## config.mk

```make
export PLATFORM = ihp-sg13g2
export DESIGN_NAME = xc_malu_seq
export DESIGN_NICKNAME = d
export VERILOG_FILES = /design/src/rtl/xc_malu_seq.sv
export SDC_FILE = /design/constraint.sdc
export NUM_CORES = 1
export LEC_CHECK = 0
export ABC_AREA = 0
export BUFFER_PORTS_ARGS = -buffer_cell sg13g2_buf_1
export CAP_MARGIN = 0
export CORE_MARGIN = 30
export CORE_UTILIZATION = 39
export CTS_CLUSTER_DIAMETER = 60
export DETAILED_ROUTE_END_ITERATION = 7
export PLACE_DENSITY_LB_ADDON = 0.15
export SYNTH_ARGS = -nofsm -noshare
export SYNTH_HDL_FRONTEND = slang
export SYNTH_SLANG_ARGS = --single-unit
export TNS_END_PERCENT = 100
```

## constraint.sdc

```tcl
create_clock -name clock -period 2.95 [get_ports clock]
set_clock_uncertainty 0.1 [all_clocks]
set_input_delay 0.1475 -clock clock [delete_from_list [all_inputs] [get_ports clock]]
set_output_delay 0.1475 -clock clock [all_outputs]
set_load 0.02 [all_outputs]
```

## src/rtl/xc_malu_seq.sv

```systemverilog
// Sequencer for the multi-cycle multiply/divide datapath: latches one operation,
// steps the iteration registers from the datapath each cycle, and holds the result until consumed.
module xc_malu_seq #(
    parameter int MAX_CYCLES = 40
) (
    input  logic        clock,
    input  logic        reset,
    input  logic        req_valid,
    output logic        req_ready,
    input  logic [9:0]  req_op,
    input  logic [4:0]  req_pw,
    input  logic [31:0] req_rs1,
    input  logic [31:0] req_rs2,
    input  logic [31:0] req_rs3,
    input  logic        flush,
    output logic        rsp_valid,
    input  logic        rsp_ready,
    output logic [63:0] rsp_result,
    output logic        rsp_error,
    output logic        busy,
    output logic [31:0] dp_rs1,
    output logic [31:0] dp_rs2,
    output logic [31:0] dp_rs3,
    output logic [9:0]  dp_op,
    output logic [4:0]  dp_pw,
    output logic        dp_valid,
    output logic        dp_flush,
    output logic [5:0]  dp_count,
    output logic [63:0] dp_acc,
    output logic [31:0] dp_arg_0,
    output logic [31:0] dp_arg_1,
    input  logic [63:0] dp_n_acc,
    input  logic [31:0] dp_n_arg_0,
    input  logic [31:0] dp_n_arg_1,
    input  logic        dp_ready,
    input  logic [63:0] dp_result
);

    typedef enum logic [1:0] {S_IDLE, S_RUN, S_RESP} state_t;

    // Handshakes: a transfer happens on a rising edge where valid && ready are both high;
    // rsp_valid, rsp_result and rsp_error stay stable until that transfer.
    state_t      state, state_nxt;
    logic [9:0]  op_q;
    logic [4:0]  pw_q;
    logic [31:0] rs1_q, rs2_q, rs3_q;
    logic [5:0]  count_q;
    logic [63:0] acc_q;
    logic [31:0] arg_0_q, arg_1_q;
    logic [63:0] result_q;
    logic        error_q;
    logic        dp_flush_q;

    logic accept, op_legal, watchdog;

    assign accept   = req_valid && req_ready;
    assign op_legal = (req_op != '0) && ((req_op & (req_op - 10'd1)) == '0);
    assign watchdog = (count_q == 6'(MAX_CYCLES - 1));

    always_ff @(posedge clock) begin
        if (reset) state <= S_IDLE;
        else       state <= state_nxt;
    end

    always_comb begin
        state_nxt = state;
        case (state)
            S_IDLE: if (accept) state_nxt = op_legal ? S_RUN : S_RESP;
            S_RUN:  if (dp_ready || watchdog) state_nxt = S_RESP;
            S_RESP: if (rsp_ready) state_nxt = S_IDLE;
            default: state_nxt = S_IDLE;
        endcase
        if (flush) state_nxt = S_IDLE;
    end

    always_ff @(posedge clock) begin
        if (reset) begin
            op_q <= '0; pw_q <= '0;
            rs1_q <= '0; rs2_q <= '0; rs3_q <= '0;
            count_q <= '0; acc_q <= '0; arg_0_q <= '0; arg_1_q <= '0;
            result_q <= '0; error_q <= 1'b0;
            dp_flush_q <= 1'b1;
        end else begin
            dp_flush_q <= flush;
            if (flush) begin
                count_q <= '0; acc_q <= '0; arg_0_q <= '0; arg_1_q <= '0;
                result_q <= '0; error_q <= 1'b0;
            end else begin
                case (state)
                    S_IDLE: if (accept) begin
                        op_q <= req_op; pw_q <= req_pw;
                        rs1_q <= req_rs1; rs2_q <= req_rs2; rs3_q <= req_rs3;
                        count_q <= '0; acc_q <= '0; arg_0_q <= req_rs1; arg_1_q <= '0;
                        result_q <= '0;
                        error_q <= !op_legal;
                    end
                    S_RUN: begin
                        // Completion and watchdog both freeze the iteration registers.
                        if (dp_ready) begin
                            result_q <= dp_result;
                            error_q  <= 1'b0;
                        end else if (watchdog) begin
                            result_q <= '0;
                            error_q  <= 1'b1;
                        end else begin
                            acc_q   <= dp_n_acc;
                            arg_0_q <= dp_n_arg_0;
                            arg_1_q <= dp_n_arg_1;
                            count_q <= count_q + 6'd1;
                        end
                    end
                    default: ;
                endcase
            end
        end
    end

    assign req_ready  = (state == S_IDLE) && !flush;
    assign rsp_valid  = (state == S_RESP);
    assign rsp_result = result_q;
    assign rsp_error  = error_q;
    assign busy       = (state != S_IDLE);
    assign dp_valid   = (state == S_RUN);
    assign dp_op      = (state == S_RUN) ? op_q : '0;
    assign dp_pw      = pw_q;
    assign dp_rs1     = rs1_q;
    assign dp_rs2     = rs2_q;
    assign dp_rs3     = rs3_q;
    assign dp_flush   = dp_flush_q;
    assign dp_count   = count_q;
    assign dp_acc     = acc_q;
    assign dp_arg_0   = arg_0_q;
    assign dp_arg_1   = arg_1_q;

endmodule

```

==> impl_metrics.tcl <==
set metrics [dict create \
    h-tree-depth 3 \
    cts_hold_buf 297 \
    cts_tree "done" \
    io_buffers 623 \
    cts_sinks 313 \
    io_pins 624 \
    crit_type "reg2out" \
    drv_fanout 0 \
    crit_buf_inv 6 \
    ant_nets 0 \
    fmax_ghz 0.4962 \
    synth_top_area_share_pct 60.95 \
    rr_startpoint "state[0]" \
    synth-simple-area-share_pct 19.52 \
    netlist_area_um2 25160 \
    grt_pass1_vias 15110 \
    layout_min_cycle_time_ps 2015 \
    dr_wl_metal3_um 38410 \
    p_leak_nw 1832 \
    hold_class "in2reg" \
    track_usage_pct 11.20 \
    dp_hpwl_um 67910 \
    drtIter0Drc 954 \
    antenna_cells 0 \
    wl_per_cell_um 31.34 \
    synth_commonest_cells "nand2_1 (322), dfrbpq_1 (313), a21oi_1 (217)" \
    drive_gt1_share_pct 2.852 \
    drc_errors 0 \
    nNetsFinal 3054 \
    numCtsBuffers 54 \
    ctsResizeCount 0 \
    ir_drop_mv 4.875 \
    setup_slack_ps 934.6 \
    vias 14750 \
    relSlewSlack_pct 82.04 \
    synth_area_leaders "dfrbpq_1 (61%), nand2_1 (9.3%), a21oi_1 (7.8%)" \
    core-area_um2 64190 \
    total_power_mw 10.79 \
    die_h_um 314.0 \
    synthXorXnorAreaFrac_pct 0 \
    start_util_pct 39.20 \
    synth_comb_area_leader "simple AND/OR/NAND/NOR gates" \
    hold_depth 2 \
    synth-seq-cells 313 \
    clock_latency_ps 330 \
    yosys.area.top_type "dfrbpq_1" \
    firstDrtPassIters 4 \
    setup_viol 0 \
    synth.mux.area_fraction_pct 2.380 \
    slowest_delay_ps 240 \
    grt_start_max_net_pins 9 \
    maxCapViolations 0 \
    layout.cells.non_filler 2770 \
    ys_types 32 \
    cp_top_family "buffers and inverters" \
    grt_overflow 0 \
    syn_to_final_growth_pct 56.37 \
    status "complete, but fails checks" \
    cp_max_fo 8 \
    taps 0 \
    crit_path_frequent_cell "buf_1" \
    cts_root_buf "buf_8" \
    synth_compound_area_share_pct 11.46 \
    hold_ws_ps -2.348 \
    required_ps 2700 \
    violations "hold timing" \
    fin_setup_tns_ps 0 \
    hold_start "reset" \
    critPathCaptureType "primary output" \
    die_width_um 314.0 \
    vias_per_cell 5.325 \
    yosysMostFrequentCell "nand2_1" \
    tightest_slew_ps 450.3 \
    syn_avg_cell_area_um2 17.89 \
    cp_num_cells 8 \
    maxSlewViolCount 0 \
    critPathLaunchType "flop" \
    grt_pass1_wl_um 123300 \
    crit_chain "nand2_2 -> inv_4 -> buf_1 -> buf_1 -> buf_1 -> buf_1 -> and2_1 -> buf_1" \
    grt_antenna_before_repair 0 \
    cts.path.max_buffers 3 \
    fin_crit_sh_pct 68.32 \
    synth_cells 1406 \
    highest_layer "Metal5" \
    place_ws_ps 961.0 \
    ys_seq_area_share_pct 60.95 \
    post-cts-setup-buffer-count 0 \
    cp-startpoint "state[0]" \
    cp_slowest_cell "dfrbpq_1" \
    synth_warnings 1 \
    rr_worst_depth 10 \
    dieArea_um2 98590 \
    place_congestion 0.6165 \
    clkTransAtPathRegs_ps 30 \
    wl_metal4_um 3101 \
    arrival_ps 1770 \
    rsz0062_at_grt "false" \
    routed_wl_um 86810 \
    synthFlopType "dfrbpq_1" \
    row_count 67 \
    hold_viol 2 \
    wl_metal2_um 45290 \
    final_util_pct 61.29 \
    dp_cells 2392 \
    p_per_area_nw_per_um2 274.2 \
]
report_power, final:
group,total (mW),switching (mW),internal (mW)
Sequential,5.88,0.0294,5.85
Clock,4.13,1.39,2.75
Combinational,0.773,0.401,0.371
Total,10.8,1.82,8.97
metrics by stage:
step | area [µm²] | hold WS, ps
CTS | 39340 | 2.357
global placement | 31840 | 179.8
floorplan | 27420 | 153.0
global route | 39340 | 1.195
detailed placement | 31840 | 184.5
finish | 39340 | -2.348
final cells by class:
class,instances,area (µm²)
repair buffers,1094,10640
clock inverters,19,123.4
multi-input cells,961,8393
fillers,3241,24850
flip-flops and latches,313,15330
tie cells,313,2272
inverters,8,50.80
clock buffers,62,2529
layout by cell type (no fill, tap or decap), types with 3 or more instances in the layout:
cell           netlist  final
inv_2                1      9
dlygate4sd3_1        0    297
tiehi                1    313
nor2_1             137    137
a22oi_1             65     65
buf_1               60    795
or3_1                4      4
and2_1              13     13
a21o_1               7      7
nand3_1            101    101
buf_8               15     13
nand2_1            322    322
o21ai_1             10     10
nor3_1              34     34
a21oi_1            217    217
nand3b_1             3      3
and3_1               3      3
inv_1                6     16
dfrbpq_1           313    313
mux2_1              33     33
buf_16               2     49
per-layer routing:
layer	vias up	track usage [%]
Metal5	-	0
Metal4	2	0.5404
Metal3	397	17.58
Metal2	6961	27.74
Metal1	7390	-
path summary, 6_finish.rpt:
check,endpoint,slack [ps]
worst min-delay path,dp_rs1[8],-2
worst max register to register,dp_acc[52],980
worst min register to register,dp_acc[59],190
worst max-delay path,dp_op[6],930
logic make-up after synthesis:
kind of cell,count (synthesis)
and+or+nand+nor,627
muxes,33
buffers and inverters,131
other,1
DFF,313
AOI/OAI and AO/OA,301
registers in the layout, summed over array words and instances, names as in the netlist:
register    flops
dp_pw           5
dp_count        6
dp_rs2         32
dp_arg_1       32
op_q           10
rsp_result     64
dp_flush        1
dp_rs1         32
dp_rs3         32
state           2
dp_acc         64
dp_arg_0       32
rsp_error       1
Power figures use the tool's default switching activity.
